Note: the PDK is modified. The flow below ran on IHP SG13G2 with a modified .lib file, in which the cells' delays, pin capacitances and power were randomly rescaled. The results are therefore not those of the original IHP SG13G2. The other PDK files (.lef, .gds, wire RC) are unchanged.

$ cat src/rtl/ws2812_frame_sequencer_if.sv
// ws2812_frame_sequencer_if
//   Command/pixel link between the frame sequencer and ws2812_rgb_controller.
//   Signals:
//     cmd_req  - controller pulse: samples cmd this cycle
//     data_req - controller pulse: has captured r/g/b
//     r, g, b  - current pixel colour (8 bit each)
//     cmd      - 00 IDLE, 01 TX, 10 RESET
//   Modports:
//     master - sequencer side (drives cmd and r/g/b)
//     slave  - controller side (drives cmd_req and data_req)
interface ws2812_frame_sequencer_if;
    logic       cmd_req;
    logic       data_req;
    logic [7:0] r;
    logic [7:0] g;
    logic [7:0] b;
    logic [1:0] cmd;

    modport master (input cmd_req, input data_req, output r, output g, output b, output cmd);
    modport slave  (output cmd_req, output data_req, input r, input g, input b, input cmd);
endinterface

$ cat src/rtl/ws2812_frame_sequencer.sv
// ws2812_frame_sequencer
//   Holds a NUM_LEDS x 24-bit frame buffer written by a host, then walks it
//   pixel by pixel: presents r/g/b with CMD_TX to the controller, and after the
//   last pixel issues CMD_RESET to latch the frame.
//   Ports:
//     clk, rst   - single clock, synchronous active-high reset
//     wr_en      - host pixel write strobe
//     wr_addr    - pixel index (indices >= NUM_LEDS are dropped)
//     wr_data    - {R, G, B}
//     start      - one-cycle frame start request, ignored while busy
//     link       - controller link (cmd_req/data_req in, cmd/r/g/b out)
//     busy       - high from accepted start until frame_done
//     frame_done - one-cycle pulse when the latch command completes
//     underrun   - one-cycle pulse on cmd_req while the next pixel is not ready
//   Optional feature: define WS2812_SEQ_AUTOREPEAT_EN to restart the next frame
//   automatically after each latch, until rst.
module ws2812_frame_sequencer #(
    parameter int NUM_LEDS = 8,
    parameter int ADDR_W   = 3
) (
    input  logic                 clk,
    input  logic                 rst,
    input  logic                 wr_en,
    input  logic [ADDR_W-1:0]    wr_addr,
    input  logic [23:0]          wr_data,
    input  logic                 start,
    ws2812_frame_sequencer_if.master link,
    output logic                 busy,
    output logic                 frame_done,
    output logic                 underrun
);

    typedef enum logic [2:0] {
        S_IDLE, S_FETCH, S_LOAD, S_ISSUE_TX, S_WAIT_DATA, S_ISSUE_RESET, S_WAIT_RESET
    } state_t;

    localparam logic [1:0]        CMD_IDLE  = 2'b00;
    localparam logic [1:0]        CMD_TX    = 2'b01;
    localparam logic [1:0]        CMD_RESET = 2'b10;
    localparam logic [ADDR_W-1:0] LAST_IDX  = ADDR_W'(NUM_LEDS - 1);

    state_t            state, state_n;
    logic [ADDR_W-1:0] pix_idx, idx_n;
    logic [23:0]       rgb_n;
    logic [1:0]        cmd_n;
    logic              busy_n, done_n, underrun_n;

    // Depth covers the whole address space so every index is in range; only
    // the first NUM_LEDS entries are ever written or read.
    logic [23:0] mem [2**ADDR_W];
    logic [23:0] rd_data;

    // Non-blocking read alongside the write gives read-first behaviour: a
    // same-cycle write to the fetched pixel lands after the old value is read.
    always_ff @(posedge clk) begin
        if (wr_en && (int'({1'b0, wr_addr}) < NUM_LEDS))
            mem[wr_addr] <= wr_data;
        rd_data <= mem[pix_idx];
    end

    always_ff @(posedge clk) begin
        if (rst) begin
            state      <= S_IDLE;
            pix_idx    <= '0;
            link.r     <= '0;
            link.g     <= '0;
            link.b     <= '0;
            link.cmd   <= CMD_IDLE;
            busy       <= 1'b0;
            frame_done <= 1'b0;
            underrun   <= 1'b0;
        end else begin
            state      <= state_n;
            pix_idx    <= idx_n;
            {link.r, link.g, link.b} <= rgb_n;
            link.cmd   <= cmd_n;
            busy       <= busy_n;
            frame_done <= done_n;
            underrun   <= underrun_n;
        end
    end

    always_comb begin
        state_n    = state;
        idx_n      = pix_idx;
        rgb_n      = {link.r, link.g, link.b};
        cmd_n      = link.cmd;
        busy_n     = busy;
        done_n     = 1'b0;
        underrun_n = 1'b0;

        case (state)
            S_IDLE: begin
                cmd_n  = CMD_IDLE;
                busy_n = 1'b0;
                if (start) begin
                    state_n = S_FETCH;
                    idx_n   = '0;
                    busy_n  = 1'b1;
                end
            end
            S_FETCH: state_n = S_LOAD;
            S_LOAD: begin
                rgb_n   = rd_data;
                cmd_n   = CMD_TX;
                state_n = S_ISSUE_TX;
            end
            S_ISSUE_TX: begin
                if (link.cmd_req) begin
                    cmd_n   = CMD_IDLE;
                    state_n = S_WAIT_DATA;
                end
            end
            S_WAIT_DATA: begin
                if (link.data_req) begin
                    if (pix_idx == LAST_IDX) begin
                        cmd_n   = CMD_RESET;
                        state_n = S_ISSUE_RESET;
                    end else begin
                        idx_n   = pix_idx + 1'b1;
                        state_n = S_FETCH;
                    end
                end
            end
            S_ISSUE_RESET: begin
                if (link.cmd_req) begin
                    cmd_n   = CMD_IDLE;
                    state_n = S_WAIT_RESET;
                end
            end
            S_WAIT_RESET: begin
                if (link.cmd_req) begin
                    done_n = 1'b1;
`ifdef WS2812_SEQ_AUTOREPEAT_EN
                    state_n = S_FETCH;
                    idx_n   = '0;
`else
                    state_n = S_IDLE;
                    busy_n  = 1'b0;
`endif
                end
            end
            default: state_n = S_IDLE;
        endcase

        // Controller asked for a command before the next pixel was loaded:
        // cmd is already IDLE here, so it just idles one slot.
        if (link.cmd_req && (state == S_FETCH || state == S_LOAD || state == S_WAIT_DATA))
            underrun_n = 1'b1;
    end

endmodule

$ cat src/flat_wrapper.sv
// flat-port wrapper written by rule: the top's interface ports become plain ports
module ws2812_frame_sequencer_flat 
#(
    parameter int NUM_LEDS = 8,
    parameter int ADDR_W   = 3
)
  (clk, rst, wr_en, wr_addr, wr_data, start, busy, frame_done, underrun, link_cmd_req, link_data_req, link_r, link_g, link_b, link_cmd);
  ws2812_frame_sequencer_if link_i ();
  input  logic clk;
  input  logic rst;
  input  logic wr_en;
  input  logic [ADDR_W-1:0] wr_addr;
  input  logic [23:0] wr_data;
  input  logic start;
  output logic busy;
  output logic frame_done;
  output logic underrun;
  input wire logic [$bits(link_i.cmd_req)-1:0] link_cmd_req;
  input wire logic [$bits(link_i.data_req)-1:0] link_data_req;
  output wire logic [$bits(link_i.r)-1:0] link_r;
  output wire logic [$bits(link_i.g)-1:0] link_g;
  output wire logic [$bits(link_i.b)-1:0] link_b;
  output wire logic [$bits(link_i.cmd)-1:0] link_cmd;
  assign link_i.cmd_req = link_cmd_req;
  assign link_i.data_req = link_data_req;
  assign link_r = link_i.r;
  assign link_g = link_i.g;
  assign link_b = link_i.b;
  assign link_cmd = link_i.cmd;
  ws2812_frame_sequencer #(.NUM_LEDS(NUM_LEDS), .ADDR_W(ADDR_W)) u_core (.clk(clk), .rst(rst), .wr_en(wr_en), .wr_addr(wr_addr), .wr_data(wr_data), .start(start), .link(link_i), .busy(busy), .frame_done(frame_done), .underrun(underrun));
endmodule
$ cat config.mk
export PLATFORM = ihp-sg13g2
export DESIGN_NAME = ws2812_frame_sequencer_flat
export DESIGN_NICKNAME = d
export VERILOG_FILES = /design/src/rtl/ws2812_frame_sequencer_if.sv /design/src/rtl/ws2812_frame_sequencer.sv /design/src/flat_wrapper.sv
export SDC_FILE = /design/constraint.sdc
export NUM_CORES = 1
export LEC_CHECK = 0
export ABC_AREA = 1
export BUFFER_PORTS_ARGS = -buffer_cell sg13g2_buf_1
export CAP_MARGIN = 20
export CORE_ASPECT_RATIO = 0.5
export CORE_MARGIN = 20
export CORE_UTILIZATION = 45
export CTS_CLUSTER_SIZE = 6
export DETAILED_ROUTE_END_ITERATION = 10
export LIB_FILES = /design/modified/sg13g2_stdcell_typ_1p20V_25C.lib
export SYNTH_ARGS = -nofsm -noshare
export SYNTH_HDL_FRONTEND = slang
export SYNTH_SLANG_ARGS = --single-unit
$ cat constraint.sdc
create_clock -name clk -period 1.44 [get_ports clk]
set_input_delay 0.432 -clock clk [delete_from_list [all_inputs] [get_ports clk]]
set_output_delay 0.432 -clock clk [all_outputs]
set_load 0.05 [all_outputs]
$ cat ihp-sg13g2_excerpts/config.mk
# Some lines of ihp-sg13g2/config.mk
# A value set with ?= is a default, which the design's own settings replace.
export DONT_USE_CELLS += \
sg13g2_lgcp_1 \
sg13g2_sighold \
sg13g2_slgcp_1 \
sg13g2_dfrbp_2
export IO_PLACER_V ?= Metal2
export IO_PLACER_H ?= Metal3
export CORE_MARGIN ?= 17.5
export PLACE_DENSITY ?= 0.65
export MIN_ROUTING_LAYER    ?= Metal2
export MAX_ROUTING_LAYER    ?= Metal5
$ cat ihp-sg13g2_excerpts/tech.lef
# Some lines of ihp-sg13g2/lef/sg13g2_tech.lef
LAYER Metal2
  TYPE ROUTING ;
  DIRECTION VERTICAL ;
  PITCH 0.48 ;
  WIDTH 0.20 ;
END Metal2
LAYER Metal3
  TYPE ROUTING ;
  DIRECTION HORIZONTAL ;
  PITCH 0.42 ;
  WIDTH 0.20 ;
END Metal3
LAYER Metal4
  TYPE ROUTING ;
  DIRECTION VERTICAL ;
  PITCH 0.48 ;
  WIDTH 0.20 ;
END Metal4
LAYER Metal5
  TYPE ROUTING ;
  DIRECTION HORIZONTAL ;
  PITCH 0.42 ;
  WIDTH 0.20 ;
END Metal5
# Some lines of ihp-sg13g2/lef/sg13g2_stdcell.lef
SITE CoreSite
  CLASS CORE ;
  SIZE 0.48 BY 3.78 ;
END CoreSite
$ cat ihp-sg13g2_excerpts/setRC.tcl
# Some lines of ihp-sg13g2/setRC.tcl
# kohm/um and pF/um, for estimates until the routed wires are extracted.
set_layer_rc -layer Metal2 -resistance 2.53519E-03 -capacitance 1.69121E-04
set_layer_rc -layer Metal3 -resistance 1.54329E-03 -capacitance 1.82832E-04
set_layer_rc -layer Metal4 -resistance 6.31424E-04 -capacitance 1.66454E-04
set_layer_rc -layer Metal5 -resistance 6.84051E-04 -capacitance 8.57431E-05
set_wire_rc -signal -resistance 2.07259E-03 -capacitance 1.73072E-04
set_wire_rc -clock -resistance 2.48603E-03 -capacitance 1.44812E-04
$ cat ihp-sg13g2_excerpts/modified/cells.lib
/* modified .lib: these are not the original PDK's values */
/* Excerpt of the modified library that the flow read. Cells: for some kinds of gate, the type with
   the most total area after synthesis of run 1. It also covers part of the worst setup path after
   synthesis of run 1. Some of that path's arcs have their delay table, with only the index points
   near the path's slews and loads. The other tables are samples, cut to their first index points.
   Everything else is left out. */
/* /design/modified/sg13g2_stdcell_typ_1p20V_25C.lib (modified) */
library (sg13g2_stdcell_typ_1p20V_25C) {
  delay_model : table_lookup;
  capacitive_load_unit (1,pf);
  leakage_power_unit : "1pW";
  time_unit : "1ns";
  voltage_unit : "1V";
  input_threshold_pct_fall : 50;
  input_threshold_pct_rise : 50;
  nom_voltage : 1.2;
  output_threshold_pct_fall : 50;
  output_threshold_pct_rise : 50;
  slew_lower_threshold_pct_fall : 20;
  slew_lower_threshold_pct_rise : 20;
  slew_upper_threshold_pct_fall : 80;
  slew_upper_threshold_pct_rise : 80;
  power_lut_template (POWER_7x7ds1) {
    variable_1 : input_transition_time;
    variable_2 : total_output_net_capacitance;
  }
  lu_table_template (TIMING_DELAY_7x7ds1) {
    variable_1 : input_net_transition;
    variable_2 : total_output_net_capacitance;
  }
  power_lut_template (passive_POWER_7x1ds1) {
    variable_1 : input_transition_time;
  }
  cell (sg13g2_a21o_1) {
    area : 12.7008;
    cell_leakage_power : 147.215;
    pin (X) {
      direction : "output";
      function : "((A1*A2)+B1)";
      max_capacitance : 0.3;
      timing () {
        related_pin : "A1";
        timing_sense : positive_unate;
        timing_type : combinational;
        cell_rise (TIMING_DELAY_7x7ds1) {
          index_1 ("0.0186, 0.0966, 0.174");
          index_2 ("0.001, 0.0234, 0.039");
          values ( \
            "0.0936917, 0.175694, 0.226749", \
            "0.135306, 0.217452, 0.268483", \
            "0.164798, 0.248247, 0.299317" \
          );
        }
      }
    }
    pin (A1) {
      direction : "input";
      capacitance : 0.0032611;
    }
    pin (A2) {
      direction : "input";
      capacitance : 0.00336881;
    }
    pin (B1) {
      direction : "input";
      capacitance : 0.00315796;
    }
  }
  cell (sg13g2_buf_4) {
    area : 14.5152;
    cell_leakage_power : 283.377;
    pin (X) {
      direction : "output";
      function : "A";
      max_capacitance : 1.2;
      timing () {
        related_pin : "A";
        timing_sense : positive_unate;
        timing_type : combinational;
        cell_fall (TIMING_DELAY_7x7ds1) {
          index_1 ("0.0186, 0.0966");
          index_2 ("0.001, 0.0936, 0.156");
          values ( \
            "0.0705624, 0.14311, 0.183127", \
            "0.112825, 0.186512, 0.226706" \
          );
        }
      }
    }
    pin (A) {
      direction : "input";
      capacitance : 0.00433152;
    }
  }
  cell (sg13g2_dfrbpq_1) {
    area : 48.9888;
    cell_leakage_power : 459.464;
    pin (Q) {
      direction : "output";
      function : "IQ";
      max_capacitance : 0.3;
      timing () {
        related_pin : "CLK";
        timing_sense : non_unate;
        timing_type : rising_edge;
        cell_rise (TIMING_DELAY_7x7ds1) {
          index_1 ("0.0186, 0.0966");
          index_2 ("0.001, 0.0234");
          values ( \
            "0.154749, 0.21934", \
            "0.191944, 0.257105" \
          );
        }
      }
    }
    pin (CLK) {
      direction : "input";
      capacitance : 0.00282507;
      internal_power () {
        rise_power (passive_POWER_7x1ds1) {
          index_1 ("0.0186, 0.0966");
          values ( \
            "0.0156865, 0.0151379" \
          );
        }
      }
    }
    pin (D) {
      direction : "input";
      capacitance : 0.00144801;
    }
    pin (RESET_B) {
      direction : "input";
      capacitance : 0.00518839;
    }
    ff (IQ,IQN) {
      clear : "RESET_B'";
      clocked_on : "CLK";
      next_state : "D";
    }
  }
  cell (sg13g2_inv_1) {
    area : 5.4432;
    cell_leakage_power : 74.3438;
    pin (Y) {
      direction : "output";
      function : "!(A)";
      max_capacitance : 0.3;
      timing () {
        related_pin : "A";
        timing_sense : negative_unate;
        timing_type : combinational;
        cell_rise (TIMING_DELAY_7x7ds1) {
          index_1 ("0.0186, 0.0966");
          index_2 ("0.001, 0.0234");
          values ( \
            "0.0170687, 0.0704644", \
            "0.0330617, 0.105725" \
          );
        }
      }
    }
    pin (A) {
      direction : "input";
      capacitance : 0.00335492;
    }
  }
  cell (sg13g2_nand2b_1) {
    area : 9.072;
    cell_leakage_power : 171.062;
    pin (Y) {
      direction : "output";
      function : "!(!A_N*B)";
      max_capacitance : 0.3;
      timing () {
        related_pin : "A_N";
        timing_sense : positive_unate;
        timing_type : combinational;
        cell_fall (TIMING_DELAY_7x7ds1) {
          index_1 ("0.0186, 0.0966");
          index_2 ("0.001, 0.0234");
          values ( \
            "0.0588913, 0.149165", \
            "0.0891666, 0.179998" \
          );
        }
      }
      internal_power () {
        related_pin : "B";
        rise_power (POWER_7x7ds1) {
          index_1 ("0.0186, 0.0966, 0.174");
          index_2 ("0.001, 0.0234, 0.039");
          values ( \
            "0.00197597, 0.00212406, 0.00209872", \
            "0.00183605, 0.00199648, 0.00201985", \
            "0.00196215, 0.00193813, 0.00197352" \
          );
        }
      }
    }
    pin (A_N) {
      direction : "input";
      capacitance : 0.00213007;
    }
    pin (B) {
      direction : "input";
      capacitance : 0.0028741;
    }
  }
  cell (sg13g2_nor2_2) {
    area : 10.8864;
    cell_leakage_power : 252.109;
    pin (Y) {
      direction : "output";
      function : "!(A+B)";
      max_capacitance : 0.3;
      timing () {
        related_pin : "A";
        timing_sense : negative_unate;
        timing_type : combinational;
        cell_rise (TIMING_DELAY_7x7ds1) {
          index_1 ("0.0186, 0.0966, 0.174");
          index_2 ("0.001, 0.0234, 0.039");
          values ( \
            "0.0551524, 0.148684, 0.212184", \
            "0.0878193, 0.191657, 0.256271", \
            "0.104427, 0.225022, 0.293405" \
          );
        }
      }
    }
    pin (A) {
      direction : "input";
      capacitance : 0.00533905;
    }
    pin (B) {
      direction : "input";
      capacitance : 0.00515597;
    }
  }
  cell (sg13g2_o21ai_1) {
    area : 9.072;
    cell_leakage_power : 181.095;
    pin (Y) {
      direction : "output";
      function : "!((A1+A2)*B1)";
      max_capacitance : 0.3;
      timing () {
        related_pin : "A2";
        timing_sense : negative_unate;
        timing_type : combinational;
        cell_rise (TIMING_DELAY_7x7ds1) {
          index_1 ("0.0186, 0.0966");
          index_2 ("0.001, 0.0234");
          values ( \
            "0.0438629, 0.162273", \
            "0.065923, 0.188994" \
          );
        }
      }
      internal_power () {
        related_pin : "B1";
        rise_power (POWER_7x7ds1) {
          index_1 ("0.0186, 0.0966");
          index_2 ("0.001, 0.0234");
          values ( \
            "0.00201958, 0.00263202", \
            "0.00183669, 0.00235055" \
          );
        }
      }
    }
    pin (A1) {
      direction : "input";
      capacitance : 0.003911;
    }
    pin (A2) {
      direction : "input";
      capacitance : 0.0038751;
    }
    pin (B1) {
      direction : "input";
      capacitance : 0.00372317;
    }
  }
  cell (sg13g2_tiehi) {
    area : 7.2576;
    cell_leakage_power : 72.5826;
    pin (L_HI) {
      direction : "output";
      function : "1";
    }
  }
}
Results with the modified .lib:
==> Word-level counts from Yosys, hierarchy flattened <==
Memories as Yosys holds them, arrays and structs flattened. A register that Yosys moved wholly into a read port is not among the register bits.
Index checks and enable logic that the tools add are counted.
{ "totals": {"register_bits": 35, "mem_bits_rw": 192, "memories": 1} }
{ "memory_table": {"columns": ["name", "depth", "width", "rd", "rd_clocked_by_memory_dff", "write_ports", "line_no", "text"], "rows": [
  ["u_core.mem", 8, 24, 1, 1, 1, "ws2812_frame_sequencer.sv:50", "logic [23:0] mem [2**ADDR_W];"]
]} }
{ "classes": {"addsub": 1, "eq_ne": 15, "mux": 22, "bitwise_logic": 1, "n_reduce_logical": 13} }
{ "ops": {"columns": ["op", "n"], "rows": [
  ["$mux 3", 9],
  ["$pmux 3 s7", 1],
  ["$eq 3x3->1 const B", 4],
  ["$ne 2x2->1 const B", 6],
  ["$pmux 2 s4", 1],
  ["$reduce_and 4->1", 2],
  ["$eq 3x2->1 const B", 2],
  ["$mux 1", 6],
  ["$mux 2", 3],
  ["$pmux 3 s2", 1],
  ["$reduce_and 5->1", 1],
  ["$ne 2x1->1 const B", 2],
  ["$reduce_bool 2->1", 2],
  ["$reduce_bool 4->1", 1],
  ["$reduce_or 2->1", 2],
  ["$add 3x1->3 const B", 1],
  ["$eq 3x1->1 const B", 1],
  ["$logic_not 3->1", 1],
  ["$logic_or 1x1->1", 2],
  ["$pmux 1 s2", 1],
  ["$reduce_and 2->1", 1],
  ["$logic_and 1x1->1", 1],
  ["$not 1->1", 1]
]} }

==> Depth between registers and ports, before layout <==
Gate-level depths: netlist of run 1.
{ "depth": {"word_depth": 5, "mapped_depth": 10, "mapped_depth_nobuf": 10} }

==> Worst setup path before layout of run 1 <==
Ideal clock, no wire load.
{ "synth_path": {"path_kind": "input -> register", "start": "input wr_addr[0]", "end": "memory u_core.mem[0][0]", "setup_time_ps": 122, "arrival_time_ps": 902, "required_ps": 1318, "slack_ps": 416, "cell_stages": 6, "cell_sequence": "nand2b_1 > inv_1 > nand2_2 > buf_4 > buf_4 > o21ai_1"} }
{ "synth_lines": {"columns": ["element", "line_no", "text"], "rows": [
  ["start: declaration", "flat_wrapper.sv:12", "input logic [ADDR_W-1:0] wr_addr;"],
  ["end: declaration", "ws2812_frame_sequencer.sv:50", null]
]} }
No word-level cell before the write port.

==> Cells and area after synthesis of run 1, for the excerpt's cell types <==
{ "synth_cells_by_type": {"columns": ["lib_cell", "n", "total_area_um2"], "rows": [
  ["dfrbpq_1", 251, 12296.2],
  ["o21ai_1", 265, 2404.1],
  ["nand2b_1", 180, 1633.0],
  ["inv_1", 107, 582.4],
  ["buf_4", 36, 522.5],
  ["a21o_1", 24, 304.8],
  ["nor2_2", 1, 10.9],
  ["tiehi", 1, 7.3],
  ["types not in the excerpt (12)", 422, 3547.2],
  ["total", 1287, 21308.3]
]} }

==> Cell delays on the worst setup path before layout of run 1 <==
Ideal clock, no wire load.
{ "synth_launch": {"path_kind": "input -> register", "port_arrival_ns": 0.4320} }
{ "synth_path_arcs": {"columns": ["lib_cell", "arc", "edges", "input_slew_ns", "output_load_pF", "cell_delay_ns", "t_out_ns"], "rows": [
  ["nand2b_1", "A_N->Y", "fall->fall", 0.0000, 0.0033, 0.0609, 0.4929],
  ["inv_1", "A->Y", "fall->rise", 0.0324, 0.0216, 0.0722, 0.5651],
  ["nand2_2", "A->Y", "rise->fall", 0.0793, 0.0094, 0.0614, 0.6265],
  ["buf_4", "A->X", "fall->fall", 0.0474, 0.0299, 0.1089, 0.7354],
  ["buf_4", "A->X", "fall->fall", 0.0432, 0.0366, 0.1119, 0.8473],
  ["o21ai_1", "A2->Y", "fall->rise", 0.0485, 0.0014, 0.0547, 0.9020]
]} }
{ "synth_capture": {"arrival_time_ns": 0.9020, "required_ns": 1.3184, "slack_ns": 0.4164} }

Results with the modified .lib:
==> run_summary.xml, run 1 <==
<?xml version="1.0" encoding="UTF-8"?>
<metrics>
  <group name="synth">
    <metric name="yosysSeqAreaShare" unit="">0.577</metric>
    <metric name="synth.ff_latch_count" unit="">251</metric>
    <metric name="synth.distinct_cells" unit="">20</metric>
    <metric name="synthCells" unit="">1287</metric>
    <metric name="synth.yosys.warnings" unit="">1</metric>
    <metric name="average_size_of_a_mapped_cell" unit="um2">16.6</metric>
    <metric name="syn-cell-area" unit="um2">21300</metric>
  </group>
  <group name="worst_setup_path">
    <metric name="ff2ff_setup_slack" unit="ns">0.18</metric>
    <metric name="required" unit="ns">1.65</metric>
    <metric name="reg2reg_depth" unit="">8</metric>
    <metric name="arr_time_crit_path" unit="ns">1.46</metric>
    <metric name="worst_setup_path_start_kind" unit="">register</metric>
    <metric name="r2r_start" unit="">u_core.pix_idx[2]</metric>
    <metric name="critical_path_peak_fanout" unit="">8</metric>
    <metric name="setup.worst_path.class" unit="">register to register</metric>
    <metric name="critical_path.reg2reg.endpoint" unit="">u_core.rd_data[0]</metric>
    <metric name="crit_end_category" unit="">register</metric>
  </group>
  <group name="cells_and_area">
    <metric name="stdcell_count" unit="">1732</metric>
    <metric name="fillers" unit="">2376</metric>
    <metric name="post_route_cells_drive_above_1_share" unit="">0.0872</metric>
    <metric name="syn_to_final_growth" unit="%">25.9</metric>
    <metric name="num-nets-final" unit="">1760</metric>
    <metric name="num_antenna_cells" unit="">0</metric>
    <metric name="layout.area.seq" unit="um2">12300</metric>
    <metric name="final_core_utilization" unit="">0.592</metric>
    <metric name="multi_input_comb_area" unit="um2">7310</metric>
    <metric name="finalInstanceArea" unit="um2">26800</metric>
  </group>
  <group name="clocking">
    <metric name="clock_tree_from_tritoncts" unit="">built</metric>
    <metric name="cts_resized" unit="">0</metric>
    <metric name="clk-insertion-delay-late" unit="ns">0.33</metric>
    <metric name="postCtsSetupBuffers" unit="">0</metric>
    <metric name="ctsHoldBuffers" unit="">0</metric>
    <metric name="clockRootBuffer" unit="">sg13g2_buf_16</metric>
    <metric name="numCtsBuffers" unit="">51</metric>
    <metric name="buffer_depth_of_the_longest_clock_path" unit="">3</metric>
    <metric name="numClockSinks" unit="">251</metric>
    <metric name="htreeDepth" unit="">3</metric>
    <metric name="clk_pin_slew_worst_paths" unit="ns">0.03</metric>
  </group>
  <group name="timing">
    <metric name="setup-tns-final" unit="ns">0</metric>
    <metric name="pins_over_their_fanout_limit" unit="">0</metric>
    <metric name="worst_slew_pin_slew" unit="ns">0.281</metric>
    <metric name="timing.clock.skew" unit="ns">0.00640</metric>
    <metric name="timing_hold_violations_final" unit="">0</metric>
    <metric name="slew_violations" unit="">0</metric>
    <metric name="worst_slew_margin_rel" unit="">0.888</metric>
    <metric name="maxClockFrequency" unit="MHz">794</metric>
    <metric name="period_minus_slack" unit="ns">1.26</metric>
    <metric name="setup_failing_eps_final" unit="">0</metric>
    <metric name="rsz_0062_raised_after_global_routing" unit="">false</metric>
    <metric name="finalCritPeriodShare" unit="">0.875</metric>
  </group>
  <group name="min_path">
    <metric name="hold_depth" unit="">2</metric>
    <metric name="hold_path_endpoint" unit="">u_core.mem[4][7]</metric>
    <metric name="hold_path_startpoint" unit="">u_core.mem[4][7]</metric>
    <metric name="worstHoldPathType" unit="">register to register</metric>
  </group>
  <group name="grt">
    <metric name="maximum_number_of_pins_on_one_net_before_global_route_repair" unit="">9</metric>
    <metric name="antenna_violations_before_repair" unit="">0</metric>
    <metric name="grt_remaining_overflow" unit="">0</metric>
    <metric name="overall_global_routing_resource_usage" unit="">0.0804</metric>
    <metric name="via_count_of_the_first_global_routing_pass" unit="">9709</metric>
    <metric name="global_route_wire_length_before_repair" unit="um">64200</metric>
  </group>
  <group name="job">
    <metric name="drv.max_cap_violation_count" unit="">0</metric>
  </group>
  <group name="place">
    <metric name="port-buffer-count" unit="">61</metric>
    <metric name="hpwl" unit="um">31500</metric>
    <metric name="globalplace.congestion" unit="">0.485</metric>
    <metric name="numPlacedInstances" unit="">1674</metric>
    <metric name="placement.cell_area" unit="um2">24200</metric>
  </group>
  <group name="detailed_routing">
    <metric name="route.detailed.wl_per_inst" unit="um">23.9</metric>
    <metric name="num_vias" unit="">9181</metric>
    <metric name="initialDrtViolationCount" unit="">374</metric>
    <metric name="detail_route.first_pass.iterations" unit="">4</metric>
    <metric name="via_per_inst" unit="">5.30</metric>
    <metric name="ant_nets" unit="">0</metric>
    <metric name="drc_errors" unit="">0</metric>
    <metric name="postRouteWirelength" unit="um">41400</metric>
  </group>
  <group name="die">
    <metric name="tap_cells" unit="">0</metric>
    <metric name="boundaryPins" unit="">62</metric>
    <metric name="floorplan.core_area" unit="um2">45300</metric>
    <metric name="design.die.area" unit="um2">67400</metric>
    <metric name="rows" unit="">39</metric>
    <metric name="die-width" unit="um">348</metric>
    <metric name="floorplan.initialDensity" unit="">0.471</metric>
    <metric name="dieHeight" unit="um">194</metric>
  </group>
  <group name="power_and_ir_drop">
    <metric name="vdd_ir_drop_max" unit="mV">51.1</metric>
    <metric name="pwr_density_cell" unit="nW/um2">1210</metric>
    <metric name="static-leakage-power" unit="uW">1.59</metric>
  </group>
  <group name="outcome">
    <metric name="run_status" unit="">completed</metric>
  </group>
</metrics>
==> flip-flops by register name (all words and copies together), names as in the netlist, 2 cells and up <==
register         count
u_core.rd_data      24
u_core.link.g        8
u_core.pix_idx       3
u_core.link.cmd      2
u_core.link.r        8
u_core.mem         192
u_core.state         3
u_core.link.b        8
==> how the worst max path moves through the flow <==
stage	slack (ns)	cells after the start	end	startpoint
5_1_grt	0.07	8	u_core.rd_data[14]	u_core.pix_idx[2]
3_3_place_gp	0.09	8	u_core.mem[3][3]	wr_addr[2]
6_report	0.18	8	u_core.rd_data[0]	u_core.pix_idx[2]
3_5_place_dp	0.04	7	u_core.mem[1][1]	wr_addr[2]
2_1_floorplan	0.42	6	u_core.mem[0][0]	wr_addr[0]
4_1_cts	0.15	7	u_core.rd_data[18]	u_core.pix_idx[2]
==> layer usage <==
metal	share of wire	wire length (um)	up-vias	global-route usage
Metal5	0	0	-	0
Metal4	0.0091	378	0	0.000130
Metal3	0.51	21000	93	0.149
Metal2	0.48	20000	4067	0.175
Metal1	-	-	5021	-
==> cells in the final DEF (no fill, tap or decap), drive strengths merged <==
cell type / synthesis / layout
nand2b: 181 / 181
nand4: 2 / 2
nor2: 2 / 2
o21ai: 265 / 265
nand3: 132 / 132
nor4: 1 / 1
dfrbpq: 251 / 251
nand2: 230 / 230
tiehi: 1 / 251
buf: 80 / 275
a21o: 24 / 24
inv: 118 / 118
==> cell families after synthesis <==
logic type	synth area share
simple gates	0.216
flops	0.577
buf+inv	0.0797
other cells	0.000341
compound gates	0.127
==> critical path: stages (launching register included) <==
cell	delay, ns
sg13g2_dfrbpq_1	0.23
sg13g2_inv_4	0.10
sg13g2_buf_16	0.12
sg13g2_buf_1	0.16
sg13g2_buf_2	0.20
sg13g2_nand2b_1	0.07
sg13g2_nand3_1	0.05
sg13g2_a21o_1	0.15
sg13g2_nand3_1	0.06
==> synthesized netlist by cell type <==
cell             instances  area share
sg13g2_a21o_1           24       0.014
sg13g2_buf_1            19      0.0065
sg13g2_buf_2            16      0.0068
sg13g2_buf_4            36       0.025
sg13g2_buf_8             9       0.010
sg13g2_dfrbpq_1        251        0.58
sg13g2_inv_1           107       0.027
sg13g2_inv_2             6      0.0020
sg13g2_inv_4             5      0.0026
sg13g2_nand2_1         221       0.075
sg13g2_nand2_2           9      0.0046
sg13g2_nand2b_1        180       0.077
sg13g2_nand2b_2          1     0.00068
sg13g2_nand3_1         132       0.056
sg13g2_nand4_1           2      0.0010
sg13g2_nor2_1            1     0.00034
sg13g2_nor2_2            1     0.00051
sg13g2_nor4_1            1     0.00051
sg13g2_o21ai_1         265        0.11
sg13g2_tiehi             1     0.00034
==> layout make-up <==
type,count,share of cell area
multi-input combinational,837,0.272
clock buffer,58,0.0967
inverter,118,0.0254
timing repair buffer,217,0.0793
tie,251,0.0679
sequential,251,0.458
==> where the power goes <==
group / internal, uW / total [uW] / switching [uW]
Clock: 9070 / 11600 / 2560
Combinational: 1640 / 4050 / 2410
Sequential: 16400 / 16900 / 488
==> through the flow <==
step           setup WS (ns)  hold WS (ns)  power (uW)
2_1_floorplan          0.416         0.252       19600
3_3_place_gp          0.0923         0.260       20900
3_5_place_dp          0.0420         0.263       21000
4_1_cts                0.146         0.218       32600
5_1_grt               0.0654         0.235       33400
6_report               0.180         0.270       32600
No activity file was read; power rests on OpenSTA's default activity.
==> inputs of run 2 (changes only) <==
ABC_AREA = default   (was 1)
CAP_MARGIN = default   (was 20)
Results with the modified .lib:
==> run 2 against run 1 <==
Effect of this change: wire length fell by 21%; synthesized cell count fell by 43%; die area fell by 3.9%; hold slack improved by 0.012 ns; sequential cell count did not move; count of clock-buffer cells in the layout did not move; global-route usage fell by 1.4 points; critical path depth fell by 7; critical endpoint is now link_r[5]; largest cell class unchanged; largest power group unchanged.
==> run_summary.xml, run 2 <==
<?xml version="1.0" encoding="UTF-8"?>
<metrics>
  <group name="synth">
    <metric name="netlist.area_leader.share" unit="">0.605</metric>
    <metric name="cell_types_with_the_largest_area_share_after_synthesis" unit="">sg13g2_dfrbpq_1 (61%), sg13g2_mux2_1 (19%), sg13g2_mux4_1 (9.0%), sg13g2_buf_8 (2.2%), sg13g2_nand2_1 (1.9%)</metric>
    <metric name="yosysSeqAreaShare" unit="">0.605</metric>
    <metric name="average_size_of_a_mapped_cell" unit="um2">27.5</metric>
    <metric name="synth_commonest_cells" unit="">sg13g2_dfrbpq_1 (251), sg13g2_mux2_1 (216), sg13g2_nand2_1 (54)</metric>
    <metric name="synth.most_common_cell" unit="">sg13g2_dfrbpq_1</metric>
    <metric name="syn-cell-area" unit="um2">20300</metric>
    <metric name="post_synthesis_simple_gate_area_fraction" unit="">0.0392</metric>
    <metric name="synth.ff_latch_count" unit="">251</metric>
    <metric name="synth.yosys.warnings" unit="">1</metric>
    <metric name="synth.distinct_cells" unit="">31</metric>
    <metric name="main_combinational_cell_family_by_area_after_synthesis" unit="">multiplexers</metric>
    <metric name="synth-compound-area-share" unit="">0.0187</metric>
    <metric name="synth_flop_cell" unit="">sg13g2_dfrbpq_1</metric>
    <metric name="yosys-mux-area-fraction" unit="">0.284</metric>
    <metric name="yosys.area.top_type" unit="">sg13g2_dfrbpq_1</metric>
    <metric name="synthCells" unit="">738</metric>
    <metric name="post_synth_xor_area_fraction" unit="">0.00143</metric>
  </group>
  <group name="grt">
    <metric name="antenna_violations_before_repair" unit="">0</metric>
    <metric name="grt-busiest-layer" unit="">Metal2</metric>
    <metric name="overall_global_routing_resource_usage" unit="">0.0665</metric>
    <metric name="via_count_of_the_first_global_routing_pass" unit="">7108</metric>
    <metric name="global_route_wire_length_before_repair" unit="um">50700</metric>
    <metric name="globalRoutemetal3Util" unit="">0.114</metric>
    <metric name="global_route.usage.metal2" unit="">0.157</metric>
    <metric name="grt_remaining_overflow" unit="">0</metric>
    <metric name="metal4_usage" unit="">0</metric>
    <metric name="maximum_number_of_pins_on_one_net_before_global_route_repair" unit="">9</metric>
  </group>
  <group name="power_and_ir_drop">
    <metric name="static-leakage-power" unit="uW">1.68</metric>
    <metric name="pwr_density_cell" unit="nW/um2">1190</metric>
    <metric name="vdd_ir_drop_max" unit="mV">19.5</metric>
    <metric name="totalPowerFinal" unit="uW">29900</metric>
  </group>
  <group name="place">
    <metric name="hpwl" unit="um">24100</metric>
    <metric name="port-buffer-count" unit="">61</metric>
    <metric name="globalplace.congestion" unit="">0.467</metric>
  </group>
  <group name="detailed_routing">
    <metric name="route.detailed.wl_per_inst" unit="um">29.4</metric>
    <metric name="detail_route.first_pass.iterations" unit="">4</metric>
    <metric name="via_per_inst" unit="">5.59</metric>
    <metric name="postRouteWirelength" unit="um">32600</metric>
    <metric name="initialDrtViolationCount" unit="">166</metric>
    <metric name="num_vias" unit="">6191</metric>
    <metric name="ant_nets" unit="">0</metric>
    <metric name="drc_errors" unit="">0</metric>
  </group>
  <group name="worst_setup_path">
    <metric name="crit_path_max_incr_delay" unit="ns">0.28</metric>
    <metric name="worst_setup_path_start_kind" unit="">register</metric>
    <metric name="setup.worst_path.class" unit="">register to output port</metric>
    <metric name="critical_path_peak_fanout" unit="">2</metric>
    <metric name="cp_cell_sequence" unit="">buf_1</metric>
    <metric name="required" unit="ns">1.01</metric>
    <metric name="crit_end_category" unit="">output port</metric>
    <metric name="cpLargestDelayFamily" unit="">buffers and inverters</metric>
    <metric name="worstPathBufferInverterCount" unit="">1</metric>
    <metric name="timing.critical_path.slowest_stage_cell" unit="">sg13g2_buf_1</metric>
    <metric name="arr_time_crit_path" unit="ns">0.78</metric>
  </group>
  <group name="timing">
    <metric name="worst_slew_pin_slew" unit="ns">0.348</metric>
    <metric name="setup-tns-final" unit="ns">0</metric>
    <metric name="slew_violations" unit="">0</metric>
    <metric name="finalCritPeriodShare" unit="">0.844</metric>
    <metric name="timing_hold_violations_final" unit="">0</metric>
    <metric name="pins_over_their_fanout_limit" unit="">0</metric>
    <metric name="maxClockFrequency" unit="MHz">823</metric>
    <metric name="worst_slew_margin_rel" unit="">0.861</metric>
    <metric name="timing.clock.skew" unit="ns">0.00534</metric>
    <metric name="setup_failing_eps_final" unit="">0</metric>
    <metric name="rsz_0062_raised_after_global_routing" unit="">false</metric>
    <metric name="period_minus_slack" unit="ns">1.22</metric>
  </group>
  <group name="die">
    <metric name="rows" unit="">39</metric>
    <metric name="floorplan.core_area" unit="um2">44200</metric>
    <metric name="tap_cells" unit="">0</metric>
    <metric name="boundaryPins" unit="">62</metric>
    <metric name="floorplan.initialDensity" unit="">0.460</metric>
    <metric name="die-width" unit="um">341</metric>
    <metric name="dieHeight" unit="um">190</metric>
    <metric name="design.die.area" unit="um2">64800</metric>
  </group>
  <group name="outcome">
    <metric name="run_status" unit="">completed</metric>
  </group>
  <group name="clocking">
    <metric name="buffer_depth_of_the_longest_clock_path" unit="">3</metric>
    <metric name="clk-insertion-delay-late" unit="ns">0.32</metric>
    <metric name="numClockSinks" unit="">251</metric>
    <metric name="ctsHoldBuffers" unit="">0</metric>
    <metric name="clockRootBuffer" unit="">sg13g2_buf_16</metric>
    <metric name="postCtsSetupBuffers" unit="">0</metric>
    <metric name="clk_pin_slew_worst_paths" unit="ns">0.02</metric>
    <metric name="numCtsBuffers" unit="">51</metric>
    <metric name="clock_tree_from_tritoncts" unit="">built</metric>
    <metric name="htreeDepth" unit="">3</metric>
    <metric name="cts_resized" unit="">0</metric>
  </group>
  <group name="cells_and_area">
    <metric name="syn_to_final_growth" unit="%">23.6</metric>
    <metric name="num_antenna_cells" unit="">0</metric>
    <metric name="multi_input_comb_area" unit="um2">6970</metric>
    <metric name="fillers" unit="">2123</metric>
    <metric name="post_route_cells_drive_above_1_share" unit="">0.0975</metric>
    <metric name="num-nets-final" unit="">1136</metric>
    <metric name="layout_top_registers" unit="">u_core.mem: 192 flops, u_core.rd_data: 24 flops</metric>
    <metric name="layout.area.seq" unit="um2">12300</metric>
    <metric name="largest_reg_by_ff_count" unit="">u_core.mem</metric>
    <metric name="commonest_non_fill_non_tap_cells_in_the_layout" unit="">sg13g2_dfrbpq_1 (251), sg13g2_tiehi (251), sg13g2_mux2_1 (216)</metric>
    <metric name="largest_reg_flops" unit="">192</metric>
  </group>
  <group name="job">
    <metric name="drv.max_cap_violation_count" unit="">0</metric>
  </group>
  <group name="min_path">
    <metric name="worstHoldPathType" unit="">register to register</metric>
  </group>
</metrics>
run 2: cell count changes after synthesis, sizes merged, moves of 113 or more:
cell / delta
mux2: +217
o21ai: -258
nand2b: -174
nand3: -129
inv: -113
nand2: -176
run 2: final timing paths:
kind | from | end | slack (ns) | depth (start not counted)
max | u_core.link.r[5] | link_r[5] | 0.22 | 1
min | u_core.rd_data[18] | u_core.link.r[2] | 0.28 | 2
max reg2reg | u_core.pix_idx[0] | u_core.rd_data[23] | 0.26 | 4
min reg2reg | u_core.rd_data[18] | u_core.link.r[2] | 0.28 | 2
run 2: kinds of logic after synthesis:
logic type | count (synthesis)
DFF | 251
buffers and inverters | 82
AOI/OAI and AO/OA | 40
muxes | 265
other | 1
xor gates and xnor gates | 2
and+or+nand+nor | 97
run 2: report_power, final:
part	internal [uW]	total (uW)	switching [uW]
Combinational	1380	2010	629
Sequential	15800	16300	464
Clock	9070	11600	2540
Total	26300	29900	3630
run 2: cell type report:
class                      count  share of cell area
clock buffer                  58               0.103
timing repair buffer         139              0.0558
multi-input combinational    404               0.278
tie                          251              0.0725
inverter                       5             0.00108
sequential                   251               0.490
run 2: metal layers:
layer	part of all wire	vias up	routed length [um]
Metal1	-	3367	-
Metal3	0.45	31	14800
Metal4	0.0051	2	166
Metal5	0.00021	-	7
Metal2	0.54	2791	17600
run 2: per-stage QoR:
step	setup WS, ns	instance area [um2]	utilization	std cells	hold slack [ns]
floorplan	0.299	22100	-	988	0.270
global placement	0.0475	22500	0.509	1050	0.275
detailed placement	0.00723	22500	0.509	1050	0.278
CTS	0.170	25100	0.568	1108	0.285
global route	0.146	25100	0.568	1108	0.299
finish	0.224	25100	0.568	1108	0.282
==> inputs of run 3 (changes only) <==
ABC_AREA = 1   (was default)
PLACE_DENSITY = 0.66   (was default)
clock period = 1.1 ns   (was 1.44 ns; I/O delays follow)
Results with the modified .lib:
==> run 3 against run 2 <==
Effect of this change: the run now ends with setup timing unresolved; sequential cell count is the same; utilization grew 4.8 points; total power grew 44%; cell count grew 58%; clock skew grew 0.0024 ns; hold slack lost 0.093 ns; count of clock-buffer cells in the layout is the same; via count grew 50%; clock power grew 31%; combinational power grew to 2.8 times the previous value; non-clock buffer count grew 98; critical path type is now register to register; largest power group unchanged.
==> run_summary.xml, run 3 (synthesis results as in run 1) <==
<?xml version="1.0" encoding="UTF-8"?>
<metrics>
  <group name="outcome">
    <metric name="run_status" unit="">complete, but fails checks</metric>
    <metric name="failed_checks" unit="">setup timing</metric>
  </group>
  <group name="timing">
    <metric name="rsz_0062_raised_after_global_routing" unit="">true</metric>
    <metric name="slew_violations" unit="">0</metric>
    <metric name="worst_slew_pin_slew" unit="ns">0.210</metric>
    <metric name="setup-tns-final" unit="ns">-0.161</metric>
    <metric name="finalCritPeriodShare" unit="">1.04</metric>
    <metric name="pins_over_their_fanout_limit" unit="">0</metric>
    <metric name="timing_hold_violations_final" unit="">0</metric>
    <metric name="maxClockFrequency" unit="MHz">876</metric>
    <metric name="timing.clock.skew" unit="ns">0.00776</metric>
    <metric name="worst_slew_margin_rel" unit="">0.916</metric>
    <metric name="period_minus_slack" unit="ns">1.14</metric>
    <metric name="final_critical_path_setup_slack" unit="ns">-0.0417</metric>
    <metric name="setup_failing_eps_final" unit="">10</metric>
  </group>
  <group name="die">
    <metric name="floorplan.core_area" unit="um2">45300</metric>
    <metric name="tap_cells" unit="">0</metric>
    <metric name="die-width" unit="um">348</metric>
    <metric name="floorplan.initialDensity" unit="">0.471</metric>
    <metric name="design.die.area" unit="um2">67400</metric>
    <metric name="boundaryPins" unit="">62</metric>
    <metric name="dieHeight" unit="um">194</metric>
    <metric name="rows" unit="">39</metric>
  </group>
  <group name="clocking">
    <metric name="numClockSinks" unit="">251</metric>
    <metric name="ctsHoldBuffers" unit="">0</metric>
    <metric name="clk_pin_slew_worst_paths" unit="ns">0.03</metric>
    <metric name="buffer_depth_of_the_longest_clock_path" unit="">3</metric>
    <metric name="numCtsBuffers" unit="">51</metric>
    <metric name="clk-insertion-delay-late" unit="ns">0.33</metric>
    <metric name="clock_tree_from_tritoncts" unit="">built</metric>
    <metric name="clockRootBuffer" unit="">sg13g2_buf_16</metric>
    <metric name="htreeDepth" unit="">3</metric>
  </group>
  <group name="grt">
    <metric name="overall_global_routing_resource_usage" unit="">0.0821</metric>
    <metric name="global_route_wire_length_before_repair" unit="um">65300</metric>
    <metric name="via_count_of_the_first_global_routing_pass" unit="">9810</metric>
    <metric name="maximum_number_of_pins_on_one_net_before_global_route_repair" unit="">9</metric>
    <metric name="grt_remaining_overflow" unit="">0</metric>
    <metric name="antenna_violations_before_repair" unit="">0</metric>
  </group>
  <group name="cells_and_area">
    <metric name="layout_top_registers" unit="">u_core.mem: 192 flops, u_core.rd_data: 24 flops</metric>
    <metric name="final_core_utilization" unit="">0.615</metric>
    <metric name="fillers" unit="">2351</metric>
    <metric name="syn_to_final_growth" unit="%">30.8</metric>
    <metric name="num_antenna_cells" unit="">0</metric>
    <metric name="largest_reg_flops" unit="">192</metric>
    <metric name="largest_reg_by_ff_count" unit="">u_core.mem</metric>
    <metric name="finalInstanceArea" unit="um2">27900</metric>
    <metric name="commonest_non_fill_non_tap_cells_in_the_layout" unit="">sg13g2_o21ai_1 (265), sg13g2_tiehi (251), sg13g2_dfrbpq_1 (248)</metric>
    <metric name="num-nets-final" unit="">1780</metric>
    <metric name="layout.cells.most_common" unit="">sg13g2_o21ai_1</metric>
    <metric name="post_route_cells_drive_above_1_share" unit="">0.135</metric>
  </group>
  <group name="place">
    <metric name="hpwl" unit="um">31000</metric>
    <metric name="placement.cell_area" unit="um2">24800</metric>
    <metric name="placement.setup.worst_slack" unit="ns">-0.0906</metric>
    <metric name="globalplace.congestion" unit="">0.484</metric>
    <metric name="port-buffer-count" unit="">61</metric>
  </group>
  <group name="worst_setup_path">
    <metric name="arr_time_crit_path" unit="ns">1.35</metric>
    <metric name="required" unit="ns">1.31</metric>
    <metric name="worst_setup_path_start_kind" unit="">register</metric>
    <metric name="setup.worst_path.class" unit="">register to register</metric>
    <metric name="timing.critical_path.slowest_stage_cell" unit="">sg13g2_dfrbpq_2</metric>
    <metric name="cp_cell_sequence" unit="">buf_16, buf_16, buf_8, nand2b_1, nand3_1, a21o_1, nand3_1, buf_4</metric>
    <metric name="cpLargestDelayFamily" unit="">buffers and inverters</metric>
    <metric name="crit_path_max_incr_delay" unit="ns">0.20</metric>
    <metric name="worstPathBufferInverterCount" unit="">4</metric>
    <metric name="crit_end_category" unit="">register</metric>
    <metric name="critical_path_peak_fanout" unit="">7</metric>
  </group>
  <group name="detailed_routing">
    <metric name="postRouteWirelength" unit="um">41800</metric>
    <metric name="detail_route.first_pass.iterations" unit="">4</metric>
    <metric name="via_per_inst" unit="">5.31</metric>
    <metric name="ant_nets" unit="">0</metric>
    <metric name="drc_errors" unit="">0</metric>
    <metric name="num_vias" unit="">9299</metric>
    <metric name="route.detailed.wl_per_inst" unit="um">23.8</metric>
    <metric name="initialDrtViolationCount" unit="">446</metric>
  </group>
  <group name="power_and_ir_drop">
    <metric name="static-leakage-power" unit="uW">1.51</metric>
    <metric name="pwr_density_cell" unit="nW/um2">1550</metric>
    <metric name="vdd_ir_drop_max" unit="mV">20.3</metric>
  </group>
  <group name="job">
    <metric name="drv.max_cap_violation_count" unit="">0</metric>
  </group>
  <group name="min_path">
    <metric name="worstHoldPathType" unit="">input port to register</metric>
  </group>
</metrics>
-- run 3: timing repair --
action / in CTS / in global routing
cloned: 0 / 0
setup buffers: 5 / 5
setup endpoints to repair: 37 / 36
pin swaps: 9 / 18
resized for setup: 46 / 14
-- run 3: through the flow --
| stage | power [uW] | hold slack (ns) | std cells |
|---|---|---|---|
| CTS | 43200 | 0.136 | 1747 |
| global route | 44300 | 0.157 | 1752 |
| detailed placement | 27800 | 0.263 | 1684 |
| global placement | 27600 | 0.260 | 1684 |
| floorplan | 25700 | 0.252 | 1537 |
| finish | 43100 | 0.188 | 1752 |
-- run 3: worst paths after layout --
kind / cells after the start / slack, ns / from / end
max reg2reg: 8 / -0.04 / u_core.pix_idx[2] / u_core.rd_data[15]
max: 8 / -0.04 / u_core.pix_idx[2] / u_core.rd_data[15]
min: 2 / 0.19 / rst / u_core.frame_done
min reg2reg: 2 / 0.27 / u_core.mem[6][22] / u_core.mem[6][22]
-- run 3: where the power goes --
group / switching, uW / internal (uW) / total [uW]
Sequential: 761 / 21500 / 22200
Combinational: 3060 / 2620 / 5680
Clock: 3340 / 11900 / 15200
Total: 7160 / 36000 / 43100
-- run 3: routing by layer --
layer / share of wire / routed length [um] / track usage / vias up
Metal5: 0.00026 / 11 / 0 / -
Metal4: 0.012 / 522 / 0.000584 / 2
Metal3: 0.47 / 19600 / 0.142 / 115
Metal2: 0.52 / 21600 / 0.192 / 4114
Metal1: - / - / - / 5068
-- run 3: area by class of cell --
| class | count | area (um2) | area share |
|---|---|---|---|
| Multi-Input combinational cell | 837 | 7310 | 0.262 |
| Sequential cell | 251 | 12300 | 0.441 |
| Inverter | 118 | 688 | 0.0247 |
| Timing Repair Buffer | 237 | 3160 | 0.113 |
| Clock buffer | 58 | 2590 | 0.0931 |
| Tie cell | 251 | 1820 | 0.0654 |
